**src/rtl/binarize_pkg.sv**
```systemverilog
// Shared sizes, FSM state type and tile slot helper for the tile binarization controller.
package binarize_pkg;

   localparam int PIX_W     = 8;
   localparam int TILE_W    = 3;
   localparam int TILE_H    = 3;
   localparam int CNT_W     = 16;
   localparam int TILE_PIX  = TILE_W * TILE_H;
   localparam int TILE_BITS = TILE_PIX * PIX_W;
   localparam int IDX_W     = $clog2(TILE_PIX);

   typedef enum logic [1:0] {
      IDLE  = 2'd0,
      FILL  = 2'd1,
      EVAL  = 2'd2,
      DRAIN = 2'd3
   } state_t;

   // Pixel 0 occupies the most significant byte of the packed tile.
   function automatic int slot_lsb(input int n);
      return TILE_BITS - PIX_W * (n + 1);
   endfunction

endpackage

```
**src/rtl/tile_pack_buf.sv**
```systemverilog
// Packed tile register written one pixel at a time into slot wr_idx.
// Slots that are not written keep their previous pixel.
module tile_pack_buf
   import binarize_pkg::*;
(
   input  logic                 clk,
   input  logic                 rst_n,
   input  logic                 wr_en,
   input  logic [IDX_W-1:0]     wr_idx,
   input  logic [PIX_W-1:0]     wr_pixel,
   output logic [TILE_BITS-1:0] tile
);

   // Indexed byte write into the packed tile.
   always_ff @(posedge clk or negedge rst_n) begin
      if (!rst_n) begin
         tile <= '0;
      end else if (wr_en) begin
         for (int n = 0; n < TILE_PIX; n++) begin
            if (wr_idx == IDX_W'(n)) begin
               tile[slot_lsb(n) +: PIX_W] <= wr_pixel;
            end
         end
      end
   end

endmodule

```
**src/rtl/binarize_tile_ctrl.sv**
```systemverilog
// Tile sequencer for the 3x3 local-mean binarization datapath: collects a tile,
// lets the external datapath evaluate it for one cycle, then drains one bit per pixel.
//
// state | meaning
// IDLE  | waiting for start; num_tiles==0 finishes at once with a done pulse
// FILL  | accepting raster-order pixels into the packed tile
// EVAL  | single cycle; dp_in stable, datapath result captured at the end
// DRAIN | presenting one result bit per pixel downstream
module binarize_tile_ctrl
   import binarize_pkg::*;
(
   input  logic                 clk,
   input  logic                 rst_n,
   input  logic                 start,
   input  logic [CNT_W-1:0]     num_tiles,
   input  logic                 s_valid,
   output logic                 s_ready,
   input  logic [PIX_W-1:0]     s_pixel,
   output logic [TILE_BITS-1:0] dp_in,
   input  logic [TILE_BITS-1:0] dp_out,
   output logic                 m_valid,
   input  logic                 m_ready,
   output logic                 m_bit,
   output logic                 m_last,
   output logic                 busy,
   output logic                 done
);

   state_t               state_q, state_d;
   logic [CNT_W-1:0]     num_q;
   logic [CNT_W-1:0]     tile_cnt_q;
   logic [IDX_W-1:0]     pix_idx_q;
   logic [IDX_W-1:0]     out_idx_q;
   logic [TILE_PIX-1:0]  result_q;
   logic                 done_q;

   logic s_accept;
   logic m_hs;
   logic last_pix;
   logic last_bit;
   logic last_tile;
   logic dp_out_unused;

   assign s_accept  = s_valid && s_ready;
   assign m_hs      = m_valid && m_ready;
   assign last_pix  = (pix_idx_q == IDX_W'(TILE_PIX - 1));
   assign last_bit  = (out_idx_q == IDX_W'(TILE_PIX - 1));
   assign last_tile = (tile_cnt_q == num_q - 1'b1);

   // Every byte of dp_out is all-0 or all-1, so only each byte's MSB is looked at.
   assign dp_out_unused = ^dp_out;

   assign busy   = (state_q != IDLE);
   assign done   = done_q;
   assign m_bit  = (state_q == DRAIN) ? result_q[out_idx_q] : 1'b0;
   assign m_last = (state_q == DRAIN) && last_bit && last_tile;

   tile_pack_buf u_buf (
      .clk      (clk),
      .rst_n    (rst_n),
      .wr_en    (s_accept),
      .wr_idx   (pix_idx_q),
      .wr_pixel (s_pixel),
      .tile     (dp_in)
   );

   // State register.
   always_ff @(posedge clk or negedge rst_n) begin
      if (!rst_n) begin
         state_q <= IDLE;
      end else begin
         state_q <= state_d;
      end
   end

   // Next-state and handshake outputs; s_ready depends only on state.
   always_comb begin
      state_d = state_q;
      s_ready = 1'b0;
      m_valid = 1'b0;
      case (state_q)
         IDLE: begin
            if (start && (num_tiles != '0)) begin
               state_d = FILL;
            end
         end
         FILL: begin
            s_ready = 1'b1;
            if (s_accept && last_pix) begin
               state_d = EVAL;
            end
         end
         EVAL: begin
            state_d = DRAIN;
         end
         DRAIN: begin
            m_valid = 1'b1;
            if (m_hs && last_bit) begin
               state_d = last_tile ? IDLE : FILL;
            end
         end
         default: begin
            state_d = IDLE;
         end
      endcase
   end

   // Job length latch plus tile, pixel and output counters.
   always_ff @(posedge clk or negedge rst_n) begin
      if (!rst_n) begin
         num_q      <= '0;
         tile_cnt_q <= '0;
         pix_idx_q  <= '0;
         out_idx_q  <= '0;
      end else begin
         case (state_q)
            IDLE: begin
               if (start) begin
                  num_q      <= num_tiles;
                  tile_cnt_q <= '0;
                  pix_idx_q  <= '0;
               end
            end
            FILL: begin
               if (s_accept) begin
                  pix_idx_q <= pix_idx_q + 1'b1;
               end
            end
            EVAL: begin
               out_idx_q <= '0;
            end
            DRAIN: begin
               if (m_hs) begin
                  if (last_bit) begin
                     out_idx_q <= '0;
                     if (!last_tile) begin
                        tile_cnt_q <= tile_cnt_q + 1'b1;
                        pix_idx_q  <= '0;
                     end
                  end else begin
                     out_idx_q <= out_idx_q + 1'b1;
                  end
               end
            end
            default: begin
            end
         endcase
      end
   end

   // Capture the datapath verdict for each pixel at the end of EVAL.
   always_ff @(posedge clk or negedge rst_n) begin
      if (!rst_n) begin
         result_q <= '0;
      end else if (state_q == EVAL) begin
         for (int n = 0; n < TILE_PIX; n++) begin
            result_q[n] <= dp_out[slot_lsb(n) + PIX_W - 1];
         end
      end
   end

   // One-cycle done pulse: empty job, or final handshake of the final tile.
   always_ff @(posedge clk or negedge rst_n) begin
      if (!rst_n) begin
         done_q <= 1'b0;
      end else begin
         done_q <= ((state_q == IDLE) && start && (num_tiles == '0)) ||
                   ((state_q == DRAIN) && m_hs && last_bit && last_tile);
      end
   end

endmodule

```
**config.mk**
```make
export PLATFORM = asap7
export DESIGN_NAME = binarize_tile_ctrl
export DESIGN_NICKNAME = d
export VERILOG_FILES = /design/src/rtl/binarize_pkg.sv /design/src/rtl/tile_pack_buf.sv /design/src/rtl/binarize_tile_ctrl.sv
export SDC_FILE = /design/constraint.sdc
export NUM_CORES = 1
export LEC_CHECK = 0
export BUFFER_PORTS_ARGS = -buffer_cell BUFx4_ASAP7_75t_R
export CAP_MARGIN = 20
export CORE_MARGIN = 1
export CORE_UTILIZATION = 55
export CORNER = BC
export DETAILED_ROUTE_END_ITERATION = 16
export GPL_TIMING_DRIVEN = 0
export PLACE_DENSITY = 0.82
export REMOVE_ABC_BUFFERS = 1
export SYNTH_ARGS = -nofsm -noshare
export SYNTH_HDL_FRONTEND = slang
export SYNTH_SLANG_ARGS = --single-unit
```
**constraint.sdc**
```tcl
# times in ps, capacitances in fF
create_clock -name clk -period 310 [get_ports clk]
set_input_delay 31 -clock clk [delete_from_list [all_inputs] [get_ports clk]]
set_output_delay 31 -clock clk [all_outputs]
set_load 0.5 [all_outputs]
```
==> metrics, run 1 <==
run status finished with violations; failing checks negative hold slack, negative setup slack; share of layout cells above drive strength 1 0.316; arrival time reported for the critical path endpoint 297 ps; leakage power 64.0 nW; DIE AREA 233 µm²; Starting Density 0.565; leading register cell type out of synthesis DFFASRHQNx1_ASAP7_75t_R; Mapped Cells 692; mean routed wirelength per cell 1.81 µm; termination of the worst setup path m_last; worst setup slack for register-to-register paths 8 ps; crit-path max FO 5; drt total wl 1.96 mm; endpoint required time on the critical path 279 ps; maximum clock frequency 3.05 GHz; unrepaired setup endpoints after global routing yes; power density normalized to cell area 27000 nW/µm²; die span in y 15.2 µm; Non-Filler Cell Area, Final 124 µm²; Core Util, Final 0.728; M4 Routed Length 207 µm; path class of the lowest-slack min-delay path in -> async; Antenna diodes 0; area added between synthesis and finish 28.7%; Async SR Flop Fraction 1.00; number of register bits inferred by synthesis 124; Crit. End Element primary output; final setup slack of the worst path -17.6 ps; detailed placer's ending HPWL 1.29 mm; detailed-routed wire length on M3 1.01 mm; startpoint-to-endpoint class of the critical path reg -> out; max-slew violation count 0; cell area after placement 113 µm²; top cell type's share of synthesized area 0.487; clock latency of the later-clocked register in the worst-skew pair 62 ps; launch point of the worst path num_q[1]; Worst slew margin 0.106; final-stage net count 1079; residual overflow from global routing 0; area of the placeable core 171 µm²; worst hold slack across all endpoints -4.39 ps; ratio of final minimum period to clock period 1.06; RD Place Congestion 0.543; time the worst path needs with I/O delays and setup 328 ps; initial detailed-routing violation count 243; Synth cell types 35; number of buffers created by CTS 17; cell taking the most area after synthesis DFFASRHQNx1_ASAP7_75t_R; worst-case reg-to-reg path depth 9; Yosys warning total 1; Worst Clk Skew 3.64 ps; pin count of the biggest net entering global routing 125; antenna-violating nets left 0; width of the chip 15.2 µm; wire length of the first global-routing pass 3.15 mm; maximum resistive drop on vdd 7.51 mV; maximum capacitance violations 0; Avg Synthesized Cell Area 0.140 µm²; root buffer cell BUFx4_ASAP7_75t_R; top area cells in the synthesized netlist DFFASRHQNx1_ASAP7_75t_R, AO21x1_ASAP7_75t_R, NOR2x1_ASAP7_75t_R; CTS sink cnt 124; final hold violation count 5; Worst Tran Pin Value 286 ps; std cell rows 48; fill count 857; Tot GR Track Use 0.105; number of vias per cell 6.49; footprint of the multi-input gates 41.3 µm²; CTS H-tree depth 4; Clock transition at path regs 12 ps; final routed DRC violation total 0; via count 7047; share of the yosys chip area belonging to registers 0.487; worst flop-to-flop path endpoint tile_cnt_q[12]; startpoint kind of the worst setup timing path flop; startpoint of the worst-slack reg-to-reg timing path num_q[6]; combined area of all synthesized cells 96.5 µm²; TritonCTS clock tree built; Initial DRT Pass Iterations 3; routed length on M2 682 µm; number of placed I/O pins 179; area taken by flip-flops and latches 47.0 µm²; PortBufs 115; number of global-route vias before repair 6551; clock tree buffer depth 2; endpoints failing setup 1
-- layer usage --
metal | share of wire | vias to the layer above | GRT usage
M5 | 0.029 | 0 | 0.0272
M6 | 0 | 0 | 0
M1 | - | 2693 | -
M7 | 0 | - | 0
M4 | 0.11 | 73 | 0.0347
M2 | 0.35 | 3834 | 0.235
M3 | 0.52 | 447 | 0.219
-- repair_timing --
action	4_1_cts	5_1_grt
gates resized for setup	6	2
hold buffers	55	4
pin swaps	6	2
setup endpoints to repair	18	16
setup buffers	16	0
endpoints found under the hold margin	97	4
-- layout by cell type, fill, tap and decap left out, drive strengths merged --
cell / netlist / final
AO211: 1 / 1
AOI21: 4 / 4
DFFASRHQN: 124 / 124
AOI211: 2 / 2
XOR2: 6 / 6
OR4: 18 / 18
NOR2: 94 / 94
OR2: 5 / 5
AND3: 9 / 9
OR3: 12 / 12
AO221: 1 / 1
AND2: 9 / 9
BUF: 46 / 216
AO21: 97 / 97
AND5: 7 / 7
TIEHI: 1 / 124
AO32: 3 / 3
OA31: 2 / 2
OAI21: 17 / 17
OA21: 37 / 37
OR5: 6 / 6
OA211: 6 / 6
NAND2: 36 / 36
INV: 111 / 115
NOR3: 1 / 1
AND4: 14 / 14
NAND3: 4 / 4
XNOR2: 19 / 19
-- cells in the mapped netlist (2+ instances only) --
master                   instances
AND2x2_ASAP7_75t_R               9
AND3x1_ASAP7_75t_R               9
AND4x1_ASAP7_75t_R              13
AND5x1_ASAP7_75t_R               7
AO21x1_ASAP7_75t_R              96
AO32x1_ASAP7_75t_R               3
AOI211x1_ASAP7_75t_R             2
AOI21x1_ASAP7_75t_R              4
BUFx2_ASAP7_75t_R               40
BUFx3_ASAP7_75t_R                3
BUFx6f_ASAP7_75t_R               2
DFFASRHQNx1_ASAP7_75t_R        124
INVx1_ASAP7_75t_R              111
NAND2x1_ASAP7_75t_R             35
NAND3x1_ASAP7_75t_R              4
NOR2x1_ASAP7_75t_R              94
OA211x2_ASAP7_75t_R              6
OA21x2_ASAP7_75t_R              37
OA31x2_ASAP7_75t_R               2
OAI21x1_ASAP7_75t_R             17
OR2x2_ASAP7_75t_R                5
OR3x1_ASAP7_75t_R               12
OR4x1_ASAP7_75t_R               17
OR5x1_ASAP7_75t_R                6
XNOR2x2_ASAP7_75t_R             19
XOR2x2_ASAP7_75t_R               6
-- stage by stage --
step	hold WS [ps]	TNS, ps	std cells	setup WS (ps)	power, W
2_1_floorplan	14.1	-0.579	769	-0.579	0.00211
3_3_place_gp	40.5	-307	980	-24.6	0.00255
3_5_place_dp	40.4	-339	980	-25.8	0.00257
4_1_cts	0.134	-16.9	1081	-16.9	0.00335
5_1_grt	1.86	-26.1	1085	-26.1	0.00346
6_report	-4.39	-17.6	1085	-17.6	0.00335
-- how the worst min path moves through the flow --
| stage | from | to | cells past startpoint |
|---|---|---|---|
| after CTS | num_tiles[4] | num_q[4] | 3 |
| after global routing | m_ready | done | 3 |
| after global placement | out_idx_q[3] | out_idx_q[3] | 1 |
| after floorplan | rst_n | done | 0 |
| final | rst_n | u_buf.tile[24] | 1 |
| after detailed placement | out_idx_q[3] | out_idx_q[3] | 1 |
-- final cells by class --
class / instances / area share
sequential: 124 / 0.378
multi-input combinational: 410 / 0.332
timing repair buffer: 190 / 0.141
tie: 124 / 0.0436
clock buffer: 26 / 0.0404
inverter: 111 / 0.0391
tap: 96 / 0.0225
clock inverter: 4 / 0.00235
-- registers in the layout, indices dropped and copies added (netlist names) --
signal and flops:
num_q 16, u_buf.tile 72, state_q 2, done 1, tile_cnt_q 16, out_idx_q 4, result_q 9, pix_idx_q 4
-- report_power, final --
group          internal (W)  total [W]  switching (W)
clock network      0.000451   0.000694       0.000243
registers          0.000931    0.00116       0.000233
logic              0.000901    0.00149       0.000591
total               0.00228    0.00335        0.00107
-- cells by family after synthesis --
| kind of cell | count (synthesis) | share of synthesized area |
|---|---|---|
| AOI/OAI and AO/OA | 170 | 0.175 |
| xor gates and xnor gates | 25 | 0.0415 |
| buffers and inverters | 157 | 0.0874 |
| DFF | 124 | 0.487 |
| other | 1 | 0.000453 |
| and+or+nand+nor | 215 | 0.208 |
-- worst max-delay path: stages, from the launching register on --
cell	delay [ps]
DFFASRHQNx1_ASAP7_75t_R	44
AND4x2_ASAP7_75t_R	35
AND5x1_ASAP7_75t_R	33
XNOR2x2_ASAP7_75t_R	27
OR5x1_ASAP7_75t_R	28
OR5x1_ASAP7_75t_R	34
NOR3x1_ASAP7_75t_R	15
BUFx4f_ASAP7_75t_R	16
No activity file was read; power rests on OpenSTA's default activity.
==> run 2, diff against run 1 <==
--- a/config.mk
+++ b/config.mk
@@ -14,6 +14,7 @@
 export GPL_TIMING_DRIVEN = 0
 export PLACE_DENSITY = 0.82
 export REMOVE_ABC_BUFFERS = 1
+export SKIP_CTS_REPAIR_TIMING = 1
 export SYNTH_ARGS = -nofsm -noshare
 export SYNTH_HDL_FRONTEND = slang
 export SYNTH_SLANG_ARGS = --single-unit
==> run 2 against run 1 <==
Count of clock-buffer cells in the layout unchanged. Core utilization up 0.56 points. Non-clock buffer count up 9. Clock power about the same. Largest cell class unchanged. Clock skew up 1.1 ps. Final cell count up 1.0%. Sequential power about the same. The flow finishes with violations (negative setup slack).
==> metrics, run 2 (synthesis gave the netlist of run 1 again) <==
ratio of final minimum period to clock period 1.08 (+0.0214); number of placed I/O pins 179 (unchanged); flip-flop count of the largest register, all copies and words added 72 (unchanged); mean routed wirelength per cell 1.82 µm (+0.81%); CTS H-tree depth 4 (unchanged); number of global-route vias before repair 6147 (-6.2%); Initial DRT Pass Iterations 4 (+1); Starting Density 0.565 (unchanged); final routed DRC violation total 0 (unchanged); Worst Clk Skew 4.74 ps (+1.09 ps); RD Place Congestion 0.543 (unchanged); detailed placer's ending HPWL 1.29 mm (unchanged); width of the chip 15.2 µm (unchanged); pin count of the biggest net entering global routing 125 (unchanged); wire length of the first global-routing pass 2.97 mm (-5.8%); worst setup slack for register-to-register paths 10 ps (+2 ps); max-slew violation count 0 (unchanged); clock latency of the later-clocked register in the worst-skew pair 62 ps (about the same); die span in y 15.2 µm (unchanged); maximum clock frequency 2.99 GHz (-2.0%); Crit. End Element primary output; area of the placeable core 171 µm² (unchanged); P_int 0.00230 W (+0.95%); Clock transition at path regs 11 ps (about the same); initial detailed-routing violation count 284 (+17%); final setup slack of the worst path -24.3 ps (-6.64 ps); maximum resistive drop on vdd 7.55 mV (+0.47%); area added between synthesis and finish 29.7%; detailed-routed wire length on M3 1.02 mm (+0.69%); startpoint kind of the worst setup timing path flop; time the worst path needs with I/O delays and setup 334 ps (+6.64 ps); share of layout cells above drive strength 1 0.322 (+0.00552); TritonCTS clock tree built; CTS sink cnt 124 (unchanged); endpoint required time on the critical path 279 ps (about the same); power density normalized to cell area 27000 nW/µm² (+0.28%); clock tree buffer depth 2 (unchanged); number of buffers created by CTS 17 (unchanged); final-stage net count 1090 (+1.0%); Top Metal Used M5; part of the total power dissipated in sequential elements 0.347 (about the same); startpoint-to-endpoint class of the critical path reg -> out; PortBufs 115 (unchanged); Worst slew margin 0.0334 (-0.0726); most frequent cells in the layout DFFASRHQNx1_ASAP7_75t_R, TIEHIx1_ASAP7_75t_R, BUFx4_ASAP7_75t_R; arrival time reported for the critical path endpoint 303 ps (+7 ps); switching share of power 0.319 (+0.000725); leakage power 64.8 nW (+1.3%); power share of the clock group 0.205 (-0.002); number of vias per cell 6.59 (+1.5%); routed length on M2 688 µm (+0.88%); Core Util, Final 0.733 (+0.00563); via count 7226 (+2.5%); final hold violation count 0 (-5); Total Neg Setup Slack -24.3 ps (-6.64 ps); root buffer cell BUFx4_ASAP7_75t_R; DIE AREA 233 µm² (unchanged); Tot GR Track Use 0.0991 (-0.00623); endpoints failing setup 1 (unchanged); drt total wl 2.00 mm (+1.8%); std cell rows 48 (unchanged); path class of the lowest-slack min-delay path in -> reg; maximum capacitance violations 0 (unchanged); M4 Routed Length 226 µm (+9.2%); residual overflow from global routing 0 (unchanged); antenna-violating nets left 0 (unchanged); crit-path max FO 5 (unchanged); unrepaired setup endpoints after global routing yes; Antenna diodes 0 (unchanged); net switching power 0.00108 W (+1.3%); Comb power frac 0.449 (+0.004); registers with the highest flip-flop counts u_buf.tile: 72 flops, num_q: 16 flops, tile_cnt_q: 16 flops; Worst Tran Pin Value 309 ps (+23.2 ps); failing checks negative setup slack; register name with the most flops u_buf.tile; run status finished with violations
run 2: final timing paths:
check                                   from        endpoint  depth (start not counted)
min in group asynchronous              rst_n  u_buf.tile[24]                          2
worst max-delay path                num_q[0]          m_last                          7
worst max register to register      num_q[0]  tile_cnt_q[15]                          9
max in group asynchronous              rst_n       num_q[10]                          2
worst min register to register  out_idx_q[3]    out_idx_q[3]                          1
worst min-delay path                 m_ready            done                          3
run 2: final cells by class:
type	instances	area (µm²)
sequential	124	47.0
fill	860	45.5
multi-input combinational	412	41.6
timing repair buffer	199	18.3
tie	124	5.42
clock buffer	26	5.02
inverter	111	4.86
tap	96	2.80
clock inverter	4	0.292
run 2: routing by layer:
layer  global-route usage  up-vias
M1                      -     2721
M2                  0.226     3942
M3                  0.197      479
M4                 0.0366       84
M5                 0.0277        0
M6                      0        0
M7                      0        -
run 2: through the flow:
| step | power (W) | cell area (µm²) | cells | hold WS [ps] | setup WS [ps] |
|---|---|---|---|---|---|
| 4_1_cts | 0.00326 | 118 | 1010 | -13.0 | -54.3 |
| 6_report | 0.00339 | 125 | 1096 | 4.68 | -24.3 |
| 2_1_floorplan | 0.00211 | 98.3 | 769 | 14.1 | -0.579 |
| 3_5_place_dp | 0.00257 | 113 | 980 | 40.4 | -25.8 |
| 3_3_place_gp | 0.00255 | 113 | 980 | 40.5 | -24.6 |
| 5_1_grt | 0.00350 | 125 | 1096 | 1.84 | -32.6 |
run 2: power by group through the flow:
stage,registers (W),logic [W],clock network (W)
3_5_place_dp,0.00120,0.00138,0
3_3_place_gp,0.00119,0.00136,0
4_1_cts,0.00119,0.00138,0.000696
5_1_grt,0.00119,0.00159,0.000717
2_1_floorplan,0.00116,0.000948,0
6_report,0.00117,0.00152,0.000693
run 2: critical path, stage by stage, from the launching register on:
cell and delay, ps:
DFFASRHQNx1_ASAP7_75t_R 46, AND4x2_ASAP7_75t_R 36, AND5x1_ASAP7_75t_R 33, XNOR2x2_ASAP7_75t_R 27, OR5x1_ASAP7_75t_R 31, OR5x1_ASAP7_75t_R 34
NOR3x1_ASAP7_75t_R 15, BUFx4f_ASAP7_75t_R 16
==> run 3, diff against run 2 <==
--- a/config.mk
+++ b/config.mk
@@ -13,8 +13,11 @@
 export DETAILED_ROUTE_END_ITERATION = 16
 export GPL_TIMING_DRIVEN = 0
 export PLACE_DENSITY = 0.82
+export RECOVER_POWER = 50
 export REMOVE_ABC_BUFFERS = 1
 export SKIP_CTS_REPAIR_TIMING = 1
 export SYNTH_ARGS = -nofsm -noshare
 export SYNTH_HDL_FRONTEND = slang
+export SYNTH_HIERARCHICAL = 1
+export SYNTH_MINIMUM_KEEP_SIZE = 0
 export SYNTH_SLANG_ARGS = --single-unit
==> run 3 against run 2 <==
The run ends with max-capacitance violations, max-slew violations, negative setup slack unresolved. Design area rose by 1.1%. Setup slack gained 6.9 ps. First-iteration DRC count decreased by 30%. Combinational power is 5% higher. Synthesized cell count increased by 2.9%. Critical path type unchanged. Largest power group unchanged.
==> metrics, run 3 <==
run status finished with violations; failing checks max-capacitance violations, max-slew violations, negative setup slack; share of layout cells above drive strength 1 0.356 (+0.0342); initial detailed-routing violation count 200 (-30%); drt total wl 1.96 mm (-2.0%); number of buffers created by CTS 17 (unchanged); net switching power 0.00118 W (+8.9%); wire length of the first global-routing pass 2.99 mm (+0.77%); unrepaired setup endpoints after global routing yes; final hold violation count 0 (unchanged); Clock transition at path regs 12 ps (about the same); endpoints failing setup 1 (unchanged); Initial DRT Pass Iterations 4 (unchanged); final setup slack of the worst path -17.4 ps (+6.87 ps); die span in y 15.5 µm (+1.9%); post-route non-filler standard cell count 1106 (+0.91%); maximum clock frequency 3.05 GHz (+2.1%); combined area of all synthesized cells 101 µm² (+4.5%); power density normalized to cell area 27400 nW/µm² (+1.4%); Tot GR Track Use 0.0945 (-0.00461); detailed placer's ending HPWL 1.31 mm (+2.1%); endpoint required time on the critical path 279 ps (about the same); Synth cell types 39 (+11%); pin count of the biggest net entering global routing 125 (unchanged); Worst Tran Pin Value 448 ps (+139 ps); leakage power 67.3 nW (+3.9%); share of the yosys chip area belonging to registers 0.466 (-0.0209); part of the total power dissipated in sequential elements 0.357 (+0.010); CTS sink cnt 124 (unchanged); startpoint kind of the worst setup timing path flop; Async SR Flop Fraction 1.00 (unchanged); CTS H-tree depth 4 (unchanged); top post-synthesis cells by count DFFASRHQNx1_ASAP7_75t_R, INVx1_ASAP7_75t_R, NAND2x1_ASAP7_75t_R; final-stage net count 1096 (+0.55%); width of the chip 15.5 µm (+1.9%); Antenna diodes 0 (unchanged); residual overflow from global routing 0 (unchanged); routed length on M2 729 µm (+6.0%); arrival time reported for the critical path endpoint 296 ps (-7 ps); area added between synthesis and finish 25.5%; antenna-violating nets left 0 (unchanged); Worst slew margin -0.402 (-0.435); top area cells in the synthesized netlist DFFASRHQNx1_ASAP7_75t_R, NAND2x1_ASAP7_75t_R, OA21x2_ASAP7_75t_R; switching share of power 0.339 (+0.0198); total instance count after detailed placement 994 (+1.4%); most used standard cell by instance count after synthesis DFFASRHQNx1_ASAP7_75t_R; Comb power frac 0.456 (+0.007); registers with the highest flip-flop counts u_buf/tile: 72 flops, num_q: 16 flops, tile_cnt_q: 16 flops; number of global-route vias before repair 6180 (+0.54%); Non-Filler Cell Area, Final 127 µm² (+1.1%); DIE AREA 242 µm² (+3.9%); root buffer cell BUFx4_ASAP7_75t_R; TritonCTS clock tree built; clock latency of the later-clocked register in the worst-skew pair 61 ps (about the same); crit-path max FO 8 (+3); maximum capacitance violations 1 (+1); cell area after placement 115 µm² (+1.6%); number of register bits inferred by synthesis 124 (unchanged); final routed DRC violation total 0 (unchanged); leading register cell type out of synthesis DFFASRHQNx1_ASAP7_75t_R; fill count 871 (+1.3%); detailed-routed wire length on M3 970 µm (-4.9%); startpoint-to-endpoint class of the critical path reg -> out; worst slack after detailed placement -0.424 ps (+25.3 ps); number of placed I/O pins 179 (unchanged); via count 7249 (+0.32%); top cell type's share of synthesized area 0.466 (-0.0209); register name with the most flops u_buf/tile; flip-flop count of the largest register, all copies and words added 72 (unchanged); most frequent cells in the layout DFFASRHQNx1_ASAP7_75t_R, TIEHIx1_ASAP7_75t_R, BUFx4_ASAP7_75t_R; RD Place Congestion 0.552 (+1.5%); Mapped Cells 712 (+2.9%); Worst Clk Skew 3.75 ps (-0.986 ps); power share of the clock group 0.186 (-0.019); number of vias per cell 6.55 (-0.59%); mean routed wirelength per cell 1.77 µm (-2.8%); std cell rows 49 (+2.1%); PortBufs 115 (unchanged); ratio of final minimum period to clock period 1.06 (-0.0222); M4 Routed Length 193 µm (-15%); Crit. End Element primary output; Avg Synthesized Cell Area 0.142 µm² (+1.5%); maximum resistive drop on vdd 7.24 mV (-4.1%); area of the placeable core 179 µm² (+4.6%); P_int 0.00230 W (-0.42%); clock tree buffer depth 2 (unchanged); path class of the lowest-slack min-delay path in -> reg; Yosys warning total 33 (+32); Starting Density 0.565 (-0.000588); time the worst path needs with I/O delays and setup 327 ps (-6.87 ps); cell taking the most area after synthesis DFFASRHQNx1_ASAP7_75t_R; max-slew violation count 125 (+125)
## run 3: stage by stage
step	power (W)	setup TNS, ps	hold WS, ps	utilization
after floorplan	0.00229	0	14.1	-
after global placement	0.00272	0	44.3	0.642
after detailed placement	0.00273	-0.424	44.3	0.642
after CTS	0.00338	-83.8	-16.5	0.673
after global routing	0.00359	-25.6	2.46	0.709
final	0.00347	-17.4	4.89	0.709
## run 3: critical path: stages, from the launching register on
cell                     delay [ps]
DFFASRHQNx1_ASAP7_75t_R          53
AND4x2_ASAP7_75t_R               39
BUFx3_ASAP7_75t_R                17
AND5x2_ASAP7_75t_R               29
OAI21x1_ASAP7_75t_R              11
NAND2x1_ASAP7_75t_R              12
AND5x2_ASAP7_75t_R               35
AND3x4_ASAP7_75t_R               23
BUFx6f_ASAP7_75t_R               12
## run 3: cells by family (layout without fill, tap and decap cells)
family,Yosys count,after routing,share of synthesized area
other cells,2,124,0.000867
compound gates,169,169,0.175
flops,124,124,0.466
buf+inv,168,342,0.111
simple gates,228,228,0.214
xor+xnor,21,21,0.0334
## run 3: routing by layer
| layer | track usage | vias up | part of all wire |
|---|---|---|---|
| M1 | - | 2760 | - |
| M2 | 0.224 | 3935 | 0.37 |
| M3 | 0.183 | 472 | 0.50 |
| M4 | 0.0299 | 82 | 0.099 |
| M5 | 0.0280 | 0 | 0.032 |
| M6 | 0 | 0 | 0 |
| M7 | 0 | - | 0 |
## run 3: final cells by class
class,instances,area [µm²],share of cell area
flip-flops and latches,124,47.0,0.371
repair buffers,195,18.0,0.142
clock buffers,18,3.60,0.0284
well taps,98,2.86,0.0226
inverters,115,5.07,0.0401
multi-input cells,418,42.7,0.338
clock inverters,14,1.95,0.0154
tie cells,124,5.42,0.0428
## run 3: final timing paths
check / from / to / slack, ps / cells after the start
max: num_q[2] / m_last / -17 / 8
min: m_ready / done / 5 / 3
max reg2reg: num_q[2] / tile_cnt_q[11] / 10 / 8
min reg2reg: tile_cnt_q[15] / tile_cnt_q[15] / 45 / 1
max in group asynchronous: rst_n / num_q[3] / 156 / 1
min in group asynchronous: rst_n / u_buf/tile[49] / 41 / 1
## run 3: power by group through the flow
stage                     logic, W  clock network [W]  registers, W
after floorplan            0.00105                  0       0.00123
after global placement     0.00145                  0       0.00127
after detailed placement   0.00147                  0       0.00127
after CTS                  0.00147           0.000653       0.00126
after global routing       0.00165           0.000673       0.00126
final                      0.00159           0.000647       0.00124
